## config.mk

```make
export PLATFORM = asap7
export DESIGN_NAME = imm_extend_pipe
export DESIGN_NICKNAME = d
export VERILOG_FILES = /design/src/rtl/imm_pkg.sv /design/src/rtl/imm_fmt_decode.sv /design/src/rtl/imm_extend_pipe.sv
export SDC_FILE = /design/constraint.sdc
export NUM_CORES = 1
export LEC_CHECK = 0
export ABC_AREA = 1
export ABC_CLOCK_PERIOD_IN_PS = 340
export CAP_MARGIN = 5
export CELL_PAD_IN_SITES_DETAIL_PLACEMENT = 2
export CELL_PAD_IN_SITES_GLOBAL_PLACEMENT = 2
export CORE_MARGIN = 0.5
export CORE_UTILIZATION = 36
export CORNER = WC
export CTS_BUF_LIST = BUFx8_ASAP7_75t_R BUFx16f_ASAP7_75t_R
export DETAILED_ROUTE_END_ITERATION = 7
export DONT_BUFFER_PORTS = 1
export PLACE_DENSITY = 0.81
export SYNTH_ARGS = -nofsm -noshare
export SYNTH_HDL_FRONTEND = slang
export SYNTH_SLANG_ARGS = --single-unit
```

## constraint.sdc

```tcl
# times in ps, capacitances in fF
create_clock -name clk -period 340 [get_ports clk]
set_input_delay 17 -clock clk [delete_from_list [all_inputs] [get_ports clk]]
set_output_delay 17 -clock clk [all_outputs]
set_load 0.5 [all_outputs]
```

## src/rtl/imm_pkg.sv

```systemverilog
// Shared definitions for the ARMv8 immediate-extension pipeline:
// the decoded format enum and the opcode mask/match pairs used to
// classify an instruction word.
package imm_pkg;

  typedef enum logic [2:0] {
    FMT_NONE  = 3'd0,
    FMT_B     = 3'd1,
    FMT_CB    = 3'd2,
    FMT_BCOND = 3'd3,
    FMT_D     = 3'd4,
    FMT_I     = 3'd5,
    FMT_IW    = 3'd6
  } imm_fmt_e;

  // B/BL: instr[30:26] = 00101
  localparam logic [31:0] B_MASK      = 32'h7C00_0000;
  localparam logic [31:0] B_MATCH     = 32'h1400_0000;
  // CBZ/CBNZ: instr[30:25] = 011010
  localparam logic [31:0] CB_MASK     = 32'h7E00_0000;
  localparam logic [31:0] CB_MATCH    = 32'h3400_0000;
  // B.cond: instr[31:24] = 0x54
  localparam logic [31:0] BCOND_MASK  = 32'hFF00_0000;
  localparam logic [31:0] BCOND_MATCH = 32'h5400_0000;
  // Load/store unscaled: instr[29:27] = 111, instr[24] = 0, instr[21] = 0
  localparam logic [31:0] D_MASK      = 32'h3920_0000;
  localparam logic [31:0] D_MATCH     = 32'h3800_0000;
  // Add/sub immediate: instr[28:24] = 10001
  localparam logic [31:0] I_MASK      = 32'h1F00_0000;
  localparam logic [31:0] I_MATCH     = 32'h1100_0000;
  // Move wide: instr[28:23] = 100101
  localparam logic [31:0] IW_MASK     = 32'h1F80_0000;
  localparam logic [31:0] IW_MATCH    = 32'h1280_0000;

  function automatic logic op_match(input logic [31:0] instr,
                                    input logic [31:0] mask,
                                    input logic [31:0] match);
    return (instr & mask) == match;
  endfunction

endpackage

```

## src/rtl/imm_fmt_decode.sv

```systemverilog
// Combinational classifier: maps a 32-bit ARMv8 instruction word to its
// immediate format. Earlier entries in the priority chain win.
module imm_fmt_decode
  import imm_pkg::*;
(
  input  logic [31:0] instr,
  output imm_fmt_e    fmt
);

  // Priority match of the opcode patterns, NONE when nothing matches
  always_comb begin
    fmt = FMT_NONE;
    if (op_match(instr, B_MASK, B_MATCH))
      fmt = FMT_B;
    else if (op_match(instr, CB_MASK, CB_MATCH))
      fmt = FMT_CB;
    else if (op_match(instr, BCOND_MASK, BCOND_MATCH))
      fmt = FMT_BCOND;
    else if (op_match(instr, D_MASK, D_MATCH))
      fmt = FMT_D;
    else if (op_match(instr, I_MASK, I_MATCH))
      fmt = FMT_I;
    else if (op_match(instr, IW_MASK, IW_MATCH))
      fmt = FMT_IW;
  end

endmodule

```

## src/rtl/imm_extend_pipe.sv

```systemverilog
// Two-stage immediate extraction/extension pipeline with valid/ready
// handshakes on both sides, flush, and a saturating illegal counter.
// S1 holds the instruction payload and its decoded format; S2 holds the
// extended immediate, format and illegal flag presented to the consumer.
// Build option IMM_BRANCH_SHL2_EN: when defined, B/CB/BCOND offsets are
// returned as byte offsets (shifted left by 2); otherwise as word offsets.
module imm_extend_pipe
  import imm_pkg::*;
#(
  parameter int XLEN  = 64,
  parameter int CNT_W = 16
) (
  input  logic             clk,
  input  logic             rst_n,
  input  logic             flush,
  input  logic             in_valid,
  output logic             in_ready,
  input  logic [31:0]      in_instr,
  output logic             out_valid,
  input  logic             out_ready,
  output logic [XLEN-1:0]  out_imm,
  output logic [2:0]       out_fmt,
  output logic             out_illegal,
  output logic [CNT_W-1:0] illegal_cnt
);

  function automatic logic signed [XLEN-1:0] sext26(input logic [25:0] f);
    return signed'({{(XLEN-26){f[25]}}, f});
  endfunction

  function automatic logic signed [XLEN-1:0] sext19(input logic [18:0] f);
    return signed'({{(XLEN-19){f[18]}}, f});
  endfunction

  function automatic logic signed [XLEN-1:0] sext9(input logic [8:0] f);
    return signed'({{(XLEN-9){f[8]}}, f});
  endfunction

  function automatic logic signed [XLEN-1:0] zext12(input logic [11:0] f);
    return signed'({{(XLEN-12){1'b0}}, f});
  endfunction

  // Move-wide payload placed in 16-bit lane hw; callers reject lanes
  // that do not exist for the configured XLEN.
  function automatic logic signed [XLEN-1:0] movewide(input logic [15:0] f,
                                                      input logic [1:0]  hw);
    logic [XLEN-1:0] w;
    w = {{(XLEN-16){1'b0}}, f} << {hw, 4'b0000};
    return signed'(w);
  endfunction

  function automatic logic signed [XLEN-1:0] branch_off(input logic signed [XLEN-1:0] v);
`ifdef IMM_BRANCH_SHL2_EN
    return v <<< 2;
`else
    return v;
`endif
  endfunction

  function automatic logic [CNT_W-1:0] sat_inc(input logic [CNT_W-1:0] v);
    return (&v) ? v : v + CNT_W'(1);
  endfunction

  imm_fmt_e               fmt_dec;

  logic                   vld_p1;
  logic [25:0]            instr_p1;
  imm_fmt_e               fmt_p1;

  logic                   vld_p2;
  logic signed [XLEN-1:0] imm_p2;
  imm_fmt_e               fmt_p2;
  logic                   ill_p2;

  logic [CNT_W-1:0]       cnt_q;

  logic                   adv_p1;
  logic                   s1_open;
  logic                   accept;
  logic signed [XLEN-1:0] imm_nx;
  logic                   ill_nx;

  // S1 can move into S2 whenever S2 is empty or is being drained this cycle;
  // S1 can take a new word when it is empty or moving on.
  assign adv_p1   = !vld_p2 || out_ready;
  assign s1_open  = !vld_p1 || adv_p1;
  assign in_ready = rst_n && !flush && s1_open;
  assign accept   = in_valid && in_ready;

  imm_fmt_decode u_dec (
    .instr (in_instr),
    .fmt   (fmt_dec)
  );

  // ---- S1: input register (instruction payload + decoded format) ----

  // S1 occupancy
  always_ff @(posedge clk) begin
    if (!rst_n)
      vld_p1 <= 1'b0;
    else if (flush)
      vld_p1 <= 1'b0;
    else if (s1_open)
      vld_p1 <= in_valid;
  end

  // S1 payload; only bits [25:0] feed any immediate field
  always_ff @(posedge clk) begin
    if (accept) begin
      instr_p1 <= in_instr[25:0];
      fmt_p1   <= fmt_dec;
    end
  end

  // Field extraction and extension for the entry held in S1
  always_comb begin
    imm_nx = '0;
    ill_nx = 1'b0;
    case (fmt_p1)
      FMT_B:             imm_nx = branch_off(sext26(instr_p1[25:0]));
      FMT_CB, FMT_BCOND: imm_nx = branch_off(sext19(instr_p1[23:5]));
      FMT_D:             imm_nx = sext9(instr_p1[20:12]);
      FMT_I:             imm_nx = zext12(instr_p1[21:10]);
      FMT_IW: begin
        // Lanes 2 and 3 do not exist in a 32-bit datapath
        if (XLEN == 32 && instr_p1[22])
          ill_nx = 1'b1;
        else
          imm_nx = movewide(instr_p1[20:5], instr_p1[22:21]);
      end
      default:           ill_nx = 1'b1;
    endcase
  end

  // ---- S2: output register presented to the consumer ----

  // S2 occupancy
  always_ff @(posedge clk) begin
    if (!rst_n)
      vld_p2 <= 1'b0;
    else if (flush)
      vld_p2 <= 1'b0;
    else if (adv_p1)
      vld_p2 <= vld_p1;
  end

  // S2 result; frozen while the consumer stalls so outputs stay stable
  always_ff @(posedge clk) begin
    if (!rst_n) begin
      imm_p2 <= '0;
      fmt_p2 <= FMT_NONE;
      ill_p2 <= 1'b0;
    end else if (adv_p1 && vld_p1) begin
      imm_p2 <= imm_nx;
      fmt_p2 <= fmt_p1;
      ill_p2 <= ill_nx;
    end
  end

  // Saturating count of illegal results actually handed to the consumer
  always_ff @(posedge clk) begin
    if (!rst_n)
      cnt_q <= '0;
    else if (vld_p2 && out_ready && ill_p2)
      cnt_q <= sat_inc(cnt_q);
  end

  assign out_valid   = vld_p2;
  assign out_imm     = imm_p2;
  assign out_fmt     = fmt_p2;
  assign out_illegal = ill_p2;
  assign illegal_cnt = cnt_q;

endmodule

```

== Yosys cells after proc, flatten, opt, wreduce, memory -nomap -nowiden ==
Index checks and enable logic that the tools add are counted.
Widths: inputs -> output; s select.

* Flip-flop bits (word level): 115
* Output and inout bits: 86

* Add/subtract/negate cells: 1
* Equality and inequality tests: 12
* Shift operators: 1
* Muxes and demuxes: 7
* Bitwise gates (word level): 2
* Reduce and logical (&&, ||, !) cells: 17

{| class="wikitable"
|+ Operator list
! kind !! number
|-
| $pmux 64 s5 || 1
|-
| $shl 16x6->64 || 1
|-
| $add 16x1->16 const B || 1
|-
| $reduce_and 16->1 || 1
|-
| $eq 5x5->1 const B || 2
|-
| $eq 3x3->1 const B || 3
|-
| $mux 3 || 3
|-
| $eq 8x7->1 const B || 1
|-
| $eq 3x2->1 const B || 2
|-
| $eq 6x5->1 const B || 1
|-
| $eq 6x6->1 const B || 1
|-
| $logic_and 1x1->1 || 6
|-
| $reduce_or 6->1 || 1
|-
| $eq 5x3->1 const B || 1
|-
| $mux 2 || 2
|-
| $reduce_or 2->1 || 2
|-
| $eq 3x1->1 const B || 1
|-
| $logic_not 1->1 || 3
|-
| $reduce_or 3->1 || 1
|-
| $logic_or 1x1->1 || 2
|-
| $not 1->1 || 2
|-
| $reduce_and 2->1 || 1
|-
| $mux 1 || 1
|}

== Depth between registers and ports, before layout ==
Gate-level depths: netlist of the first run.

* Word-level depth: 6
* Mapped depth: 9

== By module ==
Synthesis of the first run repeated with hierarchy kept, for this count alone.

* Cells, all modules: 773
* Area total of the unflattened synthesis: 90.746 um2

{| class="wikitable"
|+ By module, submodules not included
! module !! instances !! cells each !! area an instance (um2)
|-
| imm_extend_pipe || 1 || 739 || 87.349
|-
| imm_fmt_decode || 1 || 34 || 3.397
|}

== Least setup slack after synthesis of the first run ==
Ideal clock, no wire load.

* Kind: flip-flop to flip-flop
* Start: reg cnt_q[0], in the netlist illegal_cnt[0]
* End: reg cnt_q[13], in the netlist illegal_cnt[13]
* Setup time: 29.9 ps
* Arrival time: 352.6 ps
* Required time: 310.1 ps
* Setup slack: -42.4 ps
* Stages on the path, launching flop included: 10
* Path buffers: 1
* Period minus slack after synthesis: 382.4 ps
* Path through: DFFHQNx1 -> NOR2x2 -> NAND2x2 -> INVx2 -> NAND2x1 -> NOR2x1 -> AOI21x1 -> BUFx6f -> OAI21x1 -> AOI21x1

* Word-level cells in the longest chain between the ends: 3
* Elaborated cells between the ends (all ways): 4

{| class="wikitable"
|+ Ends and longest elaborated chain
! item !! line !! text
|-
| start, declared || imm_extend_pipe.sv:75 || <nowiki>logic [CNT_W-1:0] cnt_q;</nowiki>
|-
| start signal, assigned || imm_extend_pipe.sv:165 || <nowiki>cnt_q <= sat_inc(cnt_q);</nowiki>
|-
| branches (longest 3 deep; another with $add 16x1->16) || - ||
|}

Several ways; the timed one is not identified.
A chain may end at the register's enable or synchronous reset.

== Final worst setup path of the first run ==
* Start: reg fmt_p1[2]
* End: reg imm_p2[50], in the netlist out_imm[50]

* Word-level cells in the longest chain between the ends: 3
* Elaborated cells between the ends (all ways): 8

{| class="wikitable"
|+ Ends and longest elaborated chain
! item !! line !! text
|-
| start, declared || imm_extend_pipe.sv:68 || <nowiki>imm_fmt_e fmt_p1;</nowiki>
|-
| start signal, assigned || imm_extend_pipe.sv:111 || <nowiki>fmt_p1 <= fmt_dec;</nowiki>
|-
| $eq 3x2->1 || imm_extend_pipe.sv:119 || <nowiki>case (fmt_p1)</nowiki>
|-
| $reduce_or 2->1 || imm_extend_pipe.sv:119 ||
|-
| $pmux 64 s5 * || imm_extend_pipe.sv:119 ||
|-
| end signal, assigned || imm_extend_pipe.sv:154 || <nowiki>imm_p2 <= imm_nx;</nowiki>
|-
| end, declared || imm_extend_pipe.sv:71 || <nowiki>logic signed [XLEN-1:0] imm_p2;</nowiki>
|}

Every way passes the cells marked *; elsewhere a longest branch is shown, timed or not.

==> impl_metrics.env, run 1 <==
export IMPL_status="finished, violations left"
export IMPL_violations="negative setup slack"
export IMPL_cts_sinks=115
export IMPL_netlist_area_um2=91.1
export IMPL_tns_ps=-2505
export IMPL_fin_crit_sh_pct=112
export IMPL_cap_violations=0
export IMPL_remaining_drc_errors=0
export IMPL_grt_max_degree=69
export IMPL_fin_hold_ws_ps=8.43
export IMPL_ios=123
export IMPL_syn_instance_count=766
export IMPL_die_area_um2=286
export IMPL_core_area_um2=248
export IMPL_path_class="register to register"
export IMPL_min_period_ps=380
export IMPL_worstPathRequired_ps=426
export IMPL_crit_chain="BUFx3 > INVx4 > AND3x4 > NAND2x2 > BUFx6f > OR3x1 > AOI21x1"
export IMPL_finalMaxSlewViolations=0
export IMPL_tightest_slew_ps=267
export IMPL_grt_ovfl_total=0
export IMPL_dp_hpwl_um=1860
export IMPL_synth_most_common_cell="INVx1"
export IMPL_syn_nets=803
export IMPL_synth_async_reset_ratio_pct=0
export IMPL_yosysTopAreaCell="DFFHQNx1"
export IMPL_yosys_cell_types_count=31
export IMPL_vias_per_cell=7.05
export IMPL_setup_slack_ps=-40.2
export IMPL_syn_avg_cell_area_um2=0.119
export IMPL_dr_pass1_iters=4
export IMPL_ir_drop_uv=4420
export IMPL_critPathMaxStageDelay_ps=100
export IMPL_slew_headroom_pct=16.6
export IMPL_crit_buf_inv=3
export IMPL_area_growth_pct=34.4
export IMPL_ant_nets=0
export IMPL_nNetsFinal=1012
export IMPL_placed_area_um2=98.3
export IMPL_cts_tree="done"
export IMPL_drive_above_1_share_pct=38.2
export IMPL_ctsRootBufferMaster="BUFx8"
export IMPL_crit_arrival_ps=466
export IMPL_finClkSkew_ps=9.31
export IMPL_cp_slowest_cell="DFFHQNx1"
export IMPL_ys_ff_latch=115
export IMPL_cts_buffers=17
export IMPL_dp_slack_ps=-39.4
export IMPL_rows=58
export IMPL_grt_pass1_vias=8000
export IMPL_synth_main_ff_cell="DFFHQNx1"
export IMPL_synthTopCellsByCount="INVx1, DFFHQNx1, AO21x1"
export IMPL_path_clk_slew_ps=18
export IMPL_synth_top_cells_by_area="DFFHQNx1, AOI21x1, AO21x1"
export IMPL_synth_top_area_share_pct=36.8
export IMPL_crit_path_end_kind="register"
export IMPL_finish_instance_area_um2=122
export IMPL_insertion_delay_ps=113
export IMPL_p_per_area_mw_per_mm2=8580
export IMPL_dieHeight_um=16.9
export IMPL_rsz0062_at_grt="yes"
export IMPL_clk_path_buf_depth=2
export IMPL_finalWirelength_um=3050
export IMPL_setup_viol=110
export IMPL_start_util_pct=36.7
export IMPL_start_kind="register"
export IMPL_leakagePower_nw=1710
export IMPL_fmax_ghz=2.63
export IMPL_die_width_um=16.9
export IMPL_insertedDiodeCount=0
export IMPL_synth_seq_area_share_pct=36.8
export IMPL_cp_top_family="simple AND/OR/NAND/NOR gates"
export IMPL_wl_per_cell_um=2.76
export IMPL_crit_fanout=6
export IMPL_num_vias=7788
export IMPL_final_hold_viol_count=0
export IMPL_htreeDepth=4
export IMPL_grt_usage_pct=13.0
export IMPL_drtIter0Drc=77
export IMPL_io_buffer_count=0
export IMPL_yosysWarnings=1
export IMPL_p_total_mw=1.05
export IMPL_hp_class="primary input to register"
export IMPL_gp_congestion=0.543
export IMPL_grt_pass1_wl_um=4540
[layer usage]
| metal | vias to the layer above | GRT usage, % | routed length (um) |
|---|---|---|---|
| M7 | - | 0 | 0 |
| M6 | 0 | 0 | 0 |
| M1 | 2924 | - | - |
| M4 | 89 | 3.12 | 180 |
| M2 | 4402 | 26.1 | 1100 |
| M5 | 0 | 2.76 | 76 |
| M3 | 373 | 30.3 | 1690 |
[worst paths after layout]
kind,startpoint,to,slack [ps],depth (start not counted)
max,fmt_p1[2],out_imm[50],-40,7
min,in_instr[29],fmt_p1[0],8,6
max reg2reg,fmt_p1[2],out_imm[50],-40,7
min reg2reg,out_imm[48],out_imm[48],100,2
[metrics by stage]
step	instances	utilization, %
3_5_place_dp	922	39.7
5_1_grt	1104	49.4
6_report	1104	49.4
2_1_floorplan	766	-
4_1_cts	1095	48.4
3_3_place_gp	922	39.7
[registers in the layout (all words and copies together), names as in the netlist]
register,flops
instr_p1,26
out_valid,1
out_imm,64
out_illegal,1
out_fmt,3
illegal_cnt,16
vld_p1,1
fmt_p1,3
[final cells by class]
| type | instances | area (um2) |
|---|---|---|
| fill | 1613 | 125 |
| multi-input combinational | 465 | 49.6 |
| sequential | 115 | 33.5 |
| timing repair buffer | 242 | 22.1 |
| clock buffer | 22 | 6.62 |
| inverter | 134 | 6.34 |
| tap | 116 | 3.38 |
| clock inverter | 10 | 0.758 |
[cells by family (layout without fill, tap and decap cells)]
logic type	Yosys count	in the layout	synth area share [%]
DFF	115	115	36.8
AOI/OAI and AO/OA	227	227	26.5
buffers and inverters	186	408	11.6
and+or+nand+nor	233	233	24.1
xor gates and xnor gates	5	5	0.881
[where the power goes]
group / switching, mW / internal, mW / leakage, nW
Combinational: 0.102 / 0.0760 / 1250
Sequential: 0.0206 / 0.351 / 312
Clock: 0.165 / 0.334 / 156
Total: 0.288 / 0.761 / 1710
[cell usage in the layout, fill, tap and decap left out, drive strengths merged, types with 3 or more instances in the layout]
master / Yosys / layout
OAI21: 11 / 11
AND3: 44 / 44
OA21: 15 / 15
OR3: 55 / 55
OR4: 3 / 3
AO21: 95 / 95
DFFHQN: 115 / 115
AOI21: 84 / 84
AND2: 12 / 12
XOR2: 5 / 5
AND4: 8 / 8
INV: 134 / 144
NOR2: 48 / 48
NAND3: 6 / 6
NAND2: 54 / 54
AOI22: 17 / 17
BUF: 52 / 264
[worst min-delay path, cell delays in order]
cell	delay [ps]
BUFx2	24
INVx1	14
AND3x1	23
BUFx2	29
NOR2x2	15
AOI22x1	15
[timing repair]
item | CTS | global route
setup endpoints to repair | 109 | 112
hold endpoints to repair | 40 | 1
setup buffers | 23 | 8
cloned | 10 | 3
gates resized for setup | 92 | 36
pin swaps | 36 | 25
hold buffers | 109 | 1
Power figures use the tool's default switching activity.
==> run 2: changes to the inputs <==
--- a/config.mk
+++ b/config.mk
@@ -17,6 +17,7 @@
 export DETAILED_ROUTE_END_ITERATION = 7
 export DONT_BUFFER_PORTS = 1
 export PLACE_DENSITY = 0.81
+export SKIP_LAST_GASP = 1
 export SYNTH_ARGS = -nofsm -noshare
 export SYNTH_HDL_FRONTEND = slang
 export SYNTH_SLANG_ARGS = --single-unit
==> impl_metrics.env, run 2 (synthesized netlist as in run 1, its figures left out) <==
export IMPL_cts_sinks=115
export IMPL_worstPathRequired_ps=424
export IMPL_grt_pass1_vias=7954
export IMPL_core_area_um2=248
export IMPL_hp_class="primary input to register"
export IMPL_ios=123
export IMPL_final_hold_viol_count=0
export IMPL_slew_headroom_pct=12.1
export IMPL_status="finished, violations left"
export IMPL_fillCellCount=1626
export IMPL_ir_drop_uv=4360
export IMPL_insertion_delay_ps=113
export IMPL_grt_max_degree=69
export IMPL_setup_slack_ps=-35.4
export IMPL_grt_pass1_wl_um=4490
export IMPL_rows=58
export IMPL_pwr_share_clk_pct=47.3
export IMPL_path_class="register to register"
export IMPL_start_util_pct=36.7
export IMPL_fmax_ghz=2.66
export IMPL_tightest_slew_ps=281
export IMPL_gp_congestion=0.543
export IMPL_dr_wl_m4_um=188
export IMPL_final_cells=1109
export IMPL_dieHeight_um=16.9
export IMPL_p_total_mw=1.05
export IMPL_rsz0062_at_grt="yes"
export IMPL_drtIter0Drc=111
export IMPL_clk_path_buf_depth=2
export IMPL_ant_nets=0
export IMPL_crit_path_end_kind="register"
export IMPL_p_sw_uw=289
export IMPL_r2r_setup_slack_ps=-35
export IMPL_die_area_um2=286
export IMPL_grt_usage_pct=12.7
export IMPL_finalMaxSlewViolations=0
export IMPL_finish_instance_area_um2=123
export IMPL_vias_per_cell=6.98
export IMPL_m3_length_um=1710
export IMPL_violations="negative setup slack"
export IMPL_die_width_um=16.9
export IMPL_cts_tree="done"
export IMPL_dr_pass1_iters=4
export IMPL_start_kind="register"
export IMPL_drive_above_1_share_pct=38.4
export IMPL_cts_buffers=17
export IMPL_insertedDiodeCount=0
export IMPL_ctsRootBufferMaster="BUFx8"
export IMPL_path_clk_slew_ps=19
export IMPL_seqPwrFrac_pct=35.3
export IMPL_p_per_area_mw_per_mm2=8560
export IMPL_num_vias=7746
export IMPL_crit_fanout=6
export IMPL_dp_cells=922
export IMPL_crit_arrival_ps=460
export IMPL_fin_hold_ws_ps=7.01
export IMPL_htreeDepth=4
export IMPL_nNetsFinal=1017
export IMPL_wl_per_cell_um=2.76
export IMPL_fin_crit_sh_pct=110
export IMPL_finClkSkew_ps=9.22
export IMPL_p_int_uw=763
export IMPL_final_common_cell="BUFx2"
export IMPL_largest_reg_flops=64
export IMPL_final_util_pct=49.6
export IMPL_layout_common_cells="BUFx2, INVx1, DFFHQNx1"
export IMPL_placed_area_um2=98.3
export IMPL_dp_hpwl_um=1860
export IMPL_finalWirelength_um=3070
export IMPL_setup_viol=104
export IMPL_cap_violations=0
export IMPL_remaining_drc_errors=0
export IMPL_leakagePower_nw=1730
export IMPL_area_growth_pct=35.0
export IMPL_min_period_ps=375
export IMPL_wl_m2_um=1100
export IMPL_io_buffer_count=0
export IMPL_swShare_pct=27.4
export IMPL_comb_power_share_pct=17.3
export IMPL_grt_ovfl_total=0
==> run 2: per-layer routing <==
layer	vias up	share of wire, %	GRT usage (%)
M7	-	0	0
M6	0	0	0
M5	0	2.3	2.30
M4	82	6.1	3.04
M3	363	56	29.8
M2	4367	36	25.8
M1	2934	-	-
==> run 2: area by class of cell <==
class                   instances  area (um2)  area share (%)
well taps                     116        3.38            2.75
flip-flops and latches        115        33.5            27.3
clock inverters                10       0.758           0.617
repair buffers                247        22.9            18.6
clock buffers                  22        6.62            5.38
multi-input cells             465        49.4            40.2
inverters                     134        6.39            5.19
==> run 2: power groups by stage <==
stage / logic, mW / clock network (mW) / registers [mW]
after floorplan: 0.110 / 0 / 0.375
after global placement: 0.135 / 0 / 0.379
after detailed placement: 0.137 / 0 / 0.380
after CTS: 0.171 / 0.498 / 0.371
after global routing: 0.189 / 0.512 / 0.373
final: 0.182 / 0.498 / 0.372
==> run 2: worst max-delay path, stage by stage, from the launching register on <==
cell and delay (ps):
DFFHQNx1 94, NOR2x2 33, BUFx6f 32, NOR2x2 17
INVx4 24, NOR2x2 26, AND3x4 56, BUFx6f 40
AOI21x1 19
==> run 2: what timing repair did <==
item	CTS	global route
setup buffers	23	13
gates cloned	10	4
endpoints found under the hold margin	40	0
pin swaps	36	23
resized for setup	88	46
endpoints found under the setup margin	109	112
hold buffers	109	0
==> run 2: path summary, 6_finish.rpt <==
kind / from / end / cells past startpoint
worst min-delay path: in_instr[28] / fmt_p1[2] / 5
worst max register to register: out_valid / out_imm[47] / 8
worst min register to register: out_imm[48] / out_imm[48] / 2
worst max-delay path: out_valid / out_imm[47] / 8
==> run 2: through the flow <==
step | setup TNS [ps] | worst slack (ps)
floorplan | -869 | -40.6
detailed placement | -1831 | -39.4
global placement | -1181 | -24.4
CTS | -1377 | -28.0
global route | -3063 | -42.6
finish | -2269 | -35.4
